[src/rtl/mux_scan_ctrl.sv]
// mux_scan_ctrl: steps a channel mux select, samples each channel into a frame word; MUX_SCAN_PARITY_EN adds a frame parity output
module mux_scan_ctrl #(
    parameter int NUM_CH = 13,
    parameter int SEL_W  = 4,
    parameter int SETTLE = 2
) (
    input  logic              clk,
    input  logic              rst,
    input  logic              start,
    input  logic              abort,
    input  logic              mux_in,
    output logic [SEL_W-1:0]  sel_out,
    output logic              busy,
    output logic [NUM_CH-1:0] word,
    output logic              valid
`ifdef MUX_SCAN_PARITY_EN
    ,
    output logic              parity
`endif
);
    localparam int CW = SETTLE > 1 ? $clog2(SETTLE) : 1;
    localparam logic [SEL_W-1:0] LAST = SEL_W'(NUM_CH - 1);
    localparam logic [CW-1:0] CNT_END = CW'(SETTLE - 1);
    typedef enum logic [1:0] {S_IDLE, S_SETTLE, S_SAMPLE, S_DONE} state_t;
    state_t state;
    logic [CW-1:0] cnt;
    logic [NUM_CH-1:0] cap, cap_nx;
    always_comb begin
        cap_nx = cap;
        cap_nx[sel_out] = mux_in;
    end
    always_ff @(posedge clk) begin
        if (rst) begin
            state   <= S_IDLE;
            sel_out <= '0;
            busy    <= 1'b0;
            valid   <= 1'b0;
            word    <= '0;
            cap     <= '0;
            cnt     <= '0;
`ifdef MUX_SCAN_PARITY_EN
            parity  <= 1'b0;
`endif
        end else begin
            valid <= 1'b0;
            case (state)
                S_IDLE: if (start) begin
                    state   <= S_SETTLE;
                    sel_out <= '0;
                    cnt     <= '0;
                    busy    <= 1'b1;
                    cap     <= '0;
                end
                S_SETTLE: if (abort) begin
                    state   <= S_IDLE;
                    busy    <= 1'b0;
                    sel_out <= '0;
                end else if (cnt == CNT_END) begin
                    state <= S_SAMPLE;
                end else begin
                    cnt <= cnt + 1'b1;
                end
                S_SAMPLE: if (abort) begin
                    state   <= S_IDLE;
                    busy    <= 1'b0;
                    sel_out <= '0;
                end else begin
                    cap <= cap_nx;
                    // the last channel's bit goes straight into word so valid lands in the DONE cycle
                    if (sel_out == LAST) begin
                        state   <= S_DONE;
                        word    <= cap_nx;
                        valid   <= 1'b1;
                        busy    <= 1'b0;
                        sel_out <= '0;
`ifdef MUX_SCAN_PARITY_EN
                        parity  <= ^cap_nx;
`endif
                    end else begin
                        state   <= S_SETTLE;
                        sel_out <= sel_out + 1'b1;
                        cnt     <= '0;
                    end
                end
                default: state <= S_IDLE;
            endcase
        end
    end
endmodule

[config.mk]
export PLATFORM = ihp-sg13g2
export DESIGN_NAME = mux_scan_ctrl
export DESIGN_NICKNAME = d
export VERILOG_FILES = /design/src/rtl/mux_scan_ctrl.sv
export SDC_FILE = /design/constraint.sdc
export NUM_CORES = 1
export LEC_CHECK = 0
export ABC_CLOCK_PERIOD_IN_PS = 2700
export BUFFER_PORTS_ARGS = -buffer_cell sg13g2_buf_2
export CAP_MARGIN = 30
export CORE_ASPECT_RATIO = 1.2
export CORE_UTILIZATION = 50
export CTS_BUF_LIST = sg13g2_buf_16
export DETAILED_ROUTE_END_ITERATION = 7
export GPL_TIMING_DRIVEN = 0
export PLACE_DENSITY = 0.72
export SYNTH_ARGS = -nofsm -noshare
export SYNTH_HDL_FRONTEND = slang
export SYNTH_SLANG_ARGS = --single-unit
export TNS_END_PERCENT = 5
[constraint.sdc]
create_clock -name clk -period 2.7 [get_ports clk]
set_input_delay 0.135 -clock clk [delete_from_list [all_inputs] [get_ports clk]]
set_output_delay 0.135 -clock clk [all_outputs]
set_load 0.02 [all_outputs]
==> flow_summary_export.csv, run 1 <==
group,metric,value,unit
status,status,"completed",
timing,min_period_over_period,60.9,%
synth,synthCells,218,
worst_hold_path,hp-class,"primary input to flip-flop",
synth,syn_area_per_cell,15.4,um^2
synth,yosysUniqueCellTypes,28,
worst_setup_path,cp-end-kind,"flip-flop",
route,via_count,1713,
route,detail-route-antenna-nets,0,
timing,drv_fanout,0,
route,dr.pass1.iters,4,
floorplanning,coreArea,6470,um^2
timing,rsz0062_at_grt,"false",
clock_network,cts_buffers,9,
cells_and_area,drive_above_1_share,13.9,%
pwr,p_per_area,330,nW/um^2
timing,period_needed,1.65,ns
global_route,grt_usage,7.24,%
clock_network,clk_latency,0.16,ns
route,viasPerCell,5.67,
route,routedWlPerCell,21.7,um
clock_network,cts_sinks,34,
timing,finalSetupViolations,0,
worst_setup_path,crit_type,"flip-flop to flip-flop",
timing,timing.fmax,0.608,GHz
global_route,overflow,0,
floorplanning,start_util,51.9,%
cells_and_area,synthToLayoutAreaGrowth,29.3,%
pwr,ir_worst_vdd,2820,uV
place,dp_cells,287,
floorplanning,dieArea,13700,um^2
clock_network,ctsResizeCount,0,
worst_setup_path,startpoint_type,"flip-flop",
clock_network,cts_max_level,3,
timing,slew_headroom,88.3,%
floorplanning,die_w,110,um
synth,synth_seq_area_share,49.7,%
pwr,power,1430,uW
timing,drv_slew,0,
clock_network,clk_path_buf_depth,2,
timing,fin_tns_setup,0,ns
place,dp_hpwl,4920,um
route,first_iter_violations,101,
cells_and_area,utilization,67.0,%
timing,worst_pin_slew,0.294,ns
global_route,grt_pass1_vias,1724,
worst_setup_path,timing.critical_path.arrival,1.68,ns
clock_network,ctsRootBufferMaster,"buf_16",
clock_network,cts_setup_buffers,0,
route,drc,0,
job,drv_cap,0,
floorplanning,io_pins,24,
timing,fin_worst_skew,0.00340,ns
global_route,grt_pass1_wl,10700,um
place,gp_congestion,0.463,
global_route,grt_max_degree,9,
worst_setup_path,required,2.73,ns
floorplanning,placementRows,23,
timing,hold_viol_final,0,
pwr,p_leak,0.157,uW
floorplanning,well_tap_count,0,
clock_network,cts.clk_slew.worst_paths,0.02,ns
clock_network,cts_tree,"built",
cells_and_area,n_antenna_cell,0,
synth,ys_warn_count,1,
cells_and_area,layoutNonFillerInstCount,302,
clock_network,hold_buffers,0,
cells_and_area,nNetsFinal,303,
synth,synth-seq-cells,34,
route,wl,6560,um
synth,syn_area,3350,um^2
floorplanning,fp.dieH,125,um
worst_setup_path,crit_fanout,8,
place,io_buffer_count,22,
global_route,grt_antenna_before_repair,0,
[cell usage in the layout, fill, tap and decap left out, drive strengths merged]
master / Yosys / routed
a221oi: 1 / 1
nand3: 15 / 15
nor4: 2 / 2
nor2: 12 / 12
nand2b: 21 / 21
a21oi: 23 / 23
nor2b: 6 / 6
nor3: 12 / 12
nand4: 1 / 1
buf: 14 / 59
and2: 1 / 1
tiehi: 1 / 34
mux2: 2 / 2
a22oi: 6 / 6
nand2: 23 / 23
dfrbpq: 34 / 34
nand3b: 7 / 7
or2: 3 / 3
inv: 10 / 16
o21ai: 22 / 22
a21o: 2 / 2
[power by group]
part           total (uW)  switching, uW  internal (uW)
Clock                 674            184            490
Combinational        64.6           42.0           22.6
Sequential            693           1.96            691
Total                1430            228           1200
[kinds of logic (layout without fill, tap and decap cells)]
group,Yosys count,count (layout),share of synthesized area [%]
AOI/OAI and AO/OA,54,54,15.6
buffers and inverters,24,75,5.73
DFF,34,34,49.7
muxes,2,2,1.08
other,1,34,0.216
and+or+nand+nor,103,103,27.7
[sequential cells by signal, indices dropped and copies added (netlist names)]
name and flops:
busy 1, cap 12, word 13, cnt 1, valid 1, state 2, sel_out 4
[area by class of cell]
type | count | area, um^2
Sequential cell | 34 | 1670
Clock inverter | 6 | 32.7
Clock buffer | 9 | 408
Tie cell | 34 | 247
Multi-Input combinational cell | 159 | 1490
Timing Repair Buffer | 36 | 301
Buffer | 14 | 138
Fill cell | 335 | 2130
Inverter | 10 | 54.4
[path summary, 6_finish.rpt]
kind	cells past startpoint	end	start	slack, ns
worst min-delay path	2	sel_out[1]	rst	0.13
worst min register to register	2	cap[7]	cap[7]	0.29
worst max register to register	9	word[8]	state[1]	1.05
worst max-delay path	9	word[8]	state[1]	1.05
[metrics by stage]
stage | area [um^2] | worst slack (ns) | hold WS, ns
after floorplan | 3590 | 1.59 | 0.241
after global routing | 4340 | 0.896 | 0.146
after global placement | 3790 | 1.30 | 0.283
after CTS | 4340 | 1.03 | 0.131
after detailed placement | 3900 | 1.05 | 0.286
final | 4340 | 1.05 | 0.131
[per-layer routing]
metal / track usage, % / wire length [um]
Metal5: 0 / 2
Metal4: 0 / 270
Metal3: 9.89 / 2640
Metal2: 20.5 / 3640
[synth_stat cells]
cell	n	share of area, %
buf_2	2	0.54
or2_1	1	0.27
nor3_1	11	3.0
nand4_1	1	0.32
nand2b_2	1	0.43
a22oi_1	6	1.9
inv_1	10	1.6
nor2_1	12	2.6
nor4_1	1	0.32
and2_1	1	0.27
buf_8	2	1.4
nand3b_1	7	2.7
nor2b_1	6	1.6
a21o_1	2	0.76
nand2_1	23	5.0
a221oi_1	1	0.43
o21ai_1	22	5.9
buf_1	10	2.2
dfrbpq_1	34	50
nand2b_1	20	5.4
nor3_2	1	0.49
a21oi_1	21	5.7
mux2_1	2	1.1
a21oi_2	2	0.87
nand3_1	15	4.1
or2_2	2	0.65
nor4_2	1	0.65
tiehi	1	0.22
[critical path: stages, from the launching register on]
cell and delay (ns):
dfrbpq_1 0.18, buf_8 0.07, buf_1 0.15, nand2b_2 0.11
nor4_2 0.24, buf_1 0.23, buf_2 0.15, buf_1 0.20
nand2_1 0.11, a21oi_2 0.08
Note: power is estimated with default switching activity, not from simulation.
==> inputs of run 2 (changes only) <==
ABC_CLOCK_PERIOD_IN_PS = 1450   (was 2700)
PLACE_DENSITY = 0.75   (was 0.72)
clock period = 1.45 ns   (was 2.7 ns; I/O delays follow)
==> run 2 against run 1 <==
- clock power is 85% higher
- sequential power is 86% higher
- first-iteration DRC count is 4.0% lower
- die area stayed put
- largest cell class unchanged
- total power is 86% higher
- routed wire length is 5.0% lower
==> flow_summary_export.csv, run 2 (synthesis results as in run 1) <==
group,metric,value,unit
worst_setup_path,r2r_start,"state[1]",
clock_network,hold_buffers,0,
cells_and_area,stdcell_area,4370,um^2
global_route,grt_pass1_wl,10100,um
cells_and_area,largest_reg_flops,13,
floorplanning,coreArea,6470,um^2
clock_network,clk_latency,0.16,ns
worst_setup_path,cp-end-kind,"flip-flop",
worst_setup_path,timing.critical_path.arrival,1.39,ns
route,wl,6230,um
worst_hold_path,hold_path_depth,2,
timing,timing.fmax,0.736,GHz
route,detail-route-antenna-nets,0,
place,io_buffer_count,22,
cells_and_area,nNetsFinal,306,
timing,worst_pin_slew,0.296,ns
timing,min_period_over_period,93.7,%
route,routedWlPerCell,20.4,um
clock_network,cts_tree,"built",
floorplanning,die_w,110,um
route,wl_metal2,3460,um
route,via_count,1682,
cells_and_area,drive_above_1_share,15.1,%
clock_network,cts_buffers,9,
timing,drv_slew,0,
worst_setup_path,reg2regPathDepth,9,
clock_network,cts_sinks,34,
worst_hold_path,hp-class,"primary input to flip-flop",
timing,worst_hold_slack,0.0800,ns
route,drc,0,
cells_and_area,synthToLayoutAreaGrowth,30.3,%
floorplanning,io_pins,24,
place,dp_hpwl,4830,um
floorplanning,dieArea,13700,um^2
timing,hold_viol_final,0,
route,wl_metal3,2560,um
worst_setup_path,crit_fanout,8,
worst_setup_path,crit_type,"flip-flop to flip-flop",
clock_network,ctsRootBufferMaster,"buf_16",
timing,fin_worst_skew,0.00271,ns
global_route,grt_max_degree,9,
pwr,p_leak,0.154,uW
worst_hold_path,holdPathEnd,"sel_out[0]",
floorplanning,fp.dieH,125,um
route,wl_metal4,207,um
pwr,power,2660,uW
status,status,"completed",
global_route,overflow,0,
pwr,ir_worst_vdd,7730,uV
timing,rsz0062_at_grt,"false",
clock_network,clk_path_buf_depth,2,
timing,drv_fanout,0,
route,viasPerCell,5.51,
cells_and_area,top_regs,"word x13, cap x12, sel_out x4",
clock_network,cts.clk_slew.worst_paths,0.02,ns
worst_setup_path,r2r-end,"word[8]",
worst_setup_path,r2r_slack,0.09,ns
cells_and_area,utilization,67.6,%
global_route,grt_antenna_before_repair,0,
route,first_iter_violations,97,
floorplanning,well_tap_count,0,
route,dr.pass1.iters,4,
place,gp_congestion,0.455,
cells_and_area,n_antenna_cell,0,
worst_setup_path,required,1.48,ns
pwr,p_per_area,609,nW/um^2
route,maxUsedRoutingLayer,"Metal4",
clock_network,cts_max_level,3,
timing,period_needed,1.36,ns
floorplanning,start_util,51.9,%
timing,slew_headroom,88.2,%
place,placed_area,3900,um^2
timing,finalSetupViolations,0,
worst_hold_path,hold_start,"rst",
worst_setup_path,startpoint_type,"flip-flop",
cells_and_area,top_register,"word",
floorplanning,placementRows,23,
global_route,grt_pass1_vias,1706,
job,drv_cap,0,
global_route,grt_usage,6.81,%
cells_and_area,most-common-layout-cells,"34 x dfrbpq_1, 34 x tiehi, 27 x buf_2",
-- run 2: stage by stage --
step	worst slack (ns)	TNS (ns)	instances
final	0.0921	0	305
after global routing	0.00624	0	305
after CTS	0.00141	0	303
after detailed placement	-0.176	-1.67	287
after global placement	0.145	0	273
after floorplan	0.337	0	251
-- run 2: cell type report --
cell class | count | area (um^2)
fillers | 336 | 2100
flip-flops and latches | 34 | 1670
multi-input cells | 159 | 1490
clock buffers | 9 | 408
repair buffers | 39 | 336
tie cells | 34 | 247
plain buffers | 14 | 138
inverters | 10 | 54.4
clock inverters | 6 | 32.7
-- run 2: layer usage --
layer / track usage [%] / up-vias
Metal3: 9.68 / 40
Metal4: 0.494 / 0
Metal5: 0 / -
Metal2: 18.3 / 734
Metal1: - / 908
-- run 2: where the power goes --
group	total, uW	internal (uW)	switching [uW]
Combinational	120	42.5	77.4
Sequential	1290	1290	3.85
Clock	1250	912	339
Total	2660	2240	420
-- run 2: worst max-delay path by stage --
stage          cells past startpoint        from        to
2_1_floorplan                      5  sel_out[0]   word[8]
3_3_place_gp                       5  sel_out[0]  word[11]
3_5_place_dp                       9    state[1]   word[8]
4_1_cts                            9    state[1]   word[0]
5_1_grt                            9    state[1]  word[10]
6_report                           9    state[1]   word[8]
-- run 2: critical path, cell delays in order (launching register included) --
cell      delay [ns]
dfrbpq_1        0.18
buf_8           0.07
buf_2           0.11
nand2b_2        0.09
nor4_2          0.20
buf_4           0.16
buf_2           0.10
buf_2           0.15
nand2_1         0.08
a21oi_2         0.07
-- run 2: repair_timing --
action,CTS,global route
gates resized for setup,3,2
setup endpoints to repair,13,18
pin swaps,1,1
setup buffers,1,2
==> inputs of run 3 (changes only) <==
MAX_ROUTING_LAYER = Metal4   (was not set)
==> run 3 against run 2 <==
- clock power is essentially flat
- routed wire length shrank 0.21%
- fmax grew 0.19%
- total power is essentially flat
- highest routed layer unchanged
- clock-buffer cell count is the same
- worst hold slack lost 0.00084 ns
- largest power group unchanged
- cell count is the same
- critical endpoint unchanged
==> flow_summary_export.csv, run 3 (synthesis results as in run 1) <==
group,metric,value,unit
worst_setup_path,critPathCapture,"word[8]",
timing,finalSetupViolations,0,
timing,slew_headroom,88.5,%
cells_and_area,layoutNonFillerInstCount,305,
worst_hold_path,hold_path_depth,2,
cells_and_area,largest_reg_flops,13,
worst_setup_path,cp_num_buf_inv,5,
worst_setup_path,cpPeakStageDelay,0.21,ns
place,dp_cells,287,
clock_network,cts.clk_slew.worst_paths,0.02,ns
timing,fin_worst_skew,0.00278,ns
worst_setup_path,required,1.48,ns
floorplanning,dieArea,13700,um^2
pwr,netSwitchingFraction,15.7,%
worst_setup_path,cp-end-kind,"flip-flop",
pwr,power_frac_comb,4.5,%
route,wl,6210,um
route,detail-route-antenna-nets,0,
cells_and_area,nNetsFinal,306,
timing,rsz0062_at_grt,"false",
floorplanning,io_pins,24,
global_route,overflow,0,
global_route,grt_antenna_before_repair,0,
worst_hold_path,hp-class,"primary input to flip-flop",
route,via_count,1658,
worst_setup_path,timing.critical_path.arrival,1.39,ns
route,viasPerCell,5.44,
pwr,p_leak,0.154,uW
worst_setup_path,reg2regPathDepth,9,
clock_network,clk_path_buf_depth,2,
job,drv_cap,0,
global_route,grt_pass1_wl,10100,um
cells_and_area,most-common-layout-cells,"34 x dfrbpq_1, 34 x tiehi, 27 x buf_2",
route,first_iter_violations,85,
worst_setup_path,r2r-end,"word[8]",
timing,timing.fmax,0.738,GHz
global_route,grt_max_degree,9,
worst_setup_path,critPathMostFrequentCell,"buf_2",
worst_setup_path,r2r_start,"state[1]",
timing,min_period_over_period,93.5,%
floorplanning,die_w,110,um
pwr,p_int,2240,uW
route,routedWlPerCell,20.4,um
clock_network,cts_tree,"built",
floorplanning,fp.dieH,125,um
worst_setup_path,startpoint_type,"flip-flop",
place,place_ws,-0.176,ns
floorplanning,coreArea,6470,um^2
global_route,grt_usage,9.51,%
worst_setup_path,crit_fanout,8,
route,drc,0,
worst_setup_path,crit_family,"buffers and inverters",
timing,timing.final.ws_setup,0.0946,ns
timing,period_needed,1.36,ns
cells_and_area,synthToLayoutAreaGrowth,30.3,%
floorplanning,well_tap_count,0,
cells_and_area,drive_above_1_share,15.1,%
place,gp_congestion,0.559,
clock_network,cts_max_level,3,
cells_and_area,n_antenna_cell,0,
timing,drv_slew,0,
worst_setup_path,path_cells,"buf_8 -> buf_2 -> nand2b_2 -> nor4_2 -> buf_4 -> buf_2 -> buf_2 -> nand2_1 -> a21oi_2",
clock_network,ctsRootBufferMaster,"buf_16",
clock_network,hold_buffers,0,
pwr,clock_power_share,47.0,%
cells_and_area,top_register,"word",
timing,worst_pin_slew,0.288,ns
global_route,grt_pass1_vias,1719,
clock_network,cts_buffers,9,
clock_network,cts_sinks,34,
worst_setup_path,crit_cells,9,
worst_setup_path,crit_start,"state[1]",
timing,hold_viol_final,0,
pwr,p_switching,419,uW
place,dp_hpwl,4830,um
worst_setup_path,crit_type,"flip-flop to flip-flop",
clock_network,clk_latency,0.16,ns
place,io_buffer_count,22,
worst_setup_path,r2r_slack,0.09,ns
route,dr.pass1.iters,4,
worst_setup_path,cpMaxStageDelayCell,"nor4_2",
floorplanning,start_util,51.9,%
timing,drv_fanout,0,
pwr,ir_worst_vdd,7710,uV
pwr,seq_power_share,48.5,%
pwr,p_per_area,609,nW/um^2
status,status,"completed",
floorplanning,placementRows,23,
cells_and_area,top_regs,"word x13, cap x12, sel_out x4",
run 3: cell counts in the layout (fill, tap and decap cells not counted):
No cell type changed its count.
run 3: worst min path at each step:
stage                      start          to  slack [ns]
after floorplan           mux_in    word[12]        0.18
after global placement    mux_in    word[12]        0.28
after detailed placement     rst  sel_out[0]        0.25
after CTS                    rst  sel_out[0]        0.07
after global routing         rst  sel_out[0]        0.08
final                        rst  sel_out[0]        0.08
run 3: timing repair:
item,4_1_cts,5_1_grt
endpoints found under the setup margin,13,18
endpoints found under the hold margin,0,0
pin swaps,1,1
setup buffers,1,2
resized for setup,3,2
run 3: cell type report:
class	instances	area [um^2]
fillers	336	2100
flip-flops and latches	34	1670
multi-input cells	159	1490
clock buffers	9	408
repair buffers	39	336
tie cells	34	247
plain buffers	14	138
inverters	10	54.4
clock inverters	6	32.7
run 3: metrics by stage:
stage | util [%] | power (uW) | TNS (ns) | hold slack, ns | cell area, um^2
floorplan | - | 1380 | 0 | 0.178 | 3590
global placement | 58.7 | 1410 | 0 | 0.275 | 3790
detailed placement | 60.2 | 1420 | -1.67 | 0.245 | 3900
CTS | 67.3 | 2670 | 0 | 0.0742 | 4350
global route | 67.6 | 2730 | 0 | 0.0794 | 4370
finish | 67.6 | 2660 | 0 | 0.0791 | 4370
run 3: worst reg2reg max path: cells and delay by family (launching register included):
kind,cells,stage delay [ns]
compound gates,1,0.07
buf+inv,5,0.58
simple gates,3,0.38
flops,1,0.18
run 3: routing by layer:
metal	global-route usage, %	routed length (um)
Metal5	-	0
Metal3	9.66	2540
Metal4	0.494	264
Metal2	18.3	3410
run 3: power groups by stage:
| stage | Sequential (uW) | Combinational [uW] | Clock [uW] |
|---|---|---|---|
| 2_1_floorplan | 1300 | 80.0 | 0 |
| 3_3_place_gp | 1300 | 108 | 0 |
| 3_5_place_dp | 1300 | 117 | 0 |
| 4_1_cts | 1290 | 117 | 1270 |
| 5_1_grt | 1290 | 134 | 1300 |
| 6_report | 1290 | 119 | 1250 |
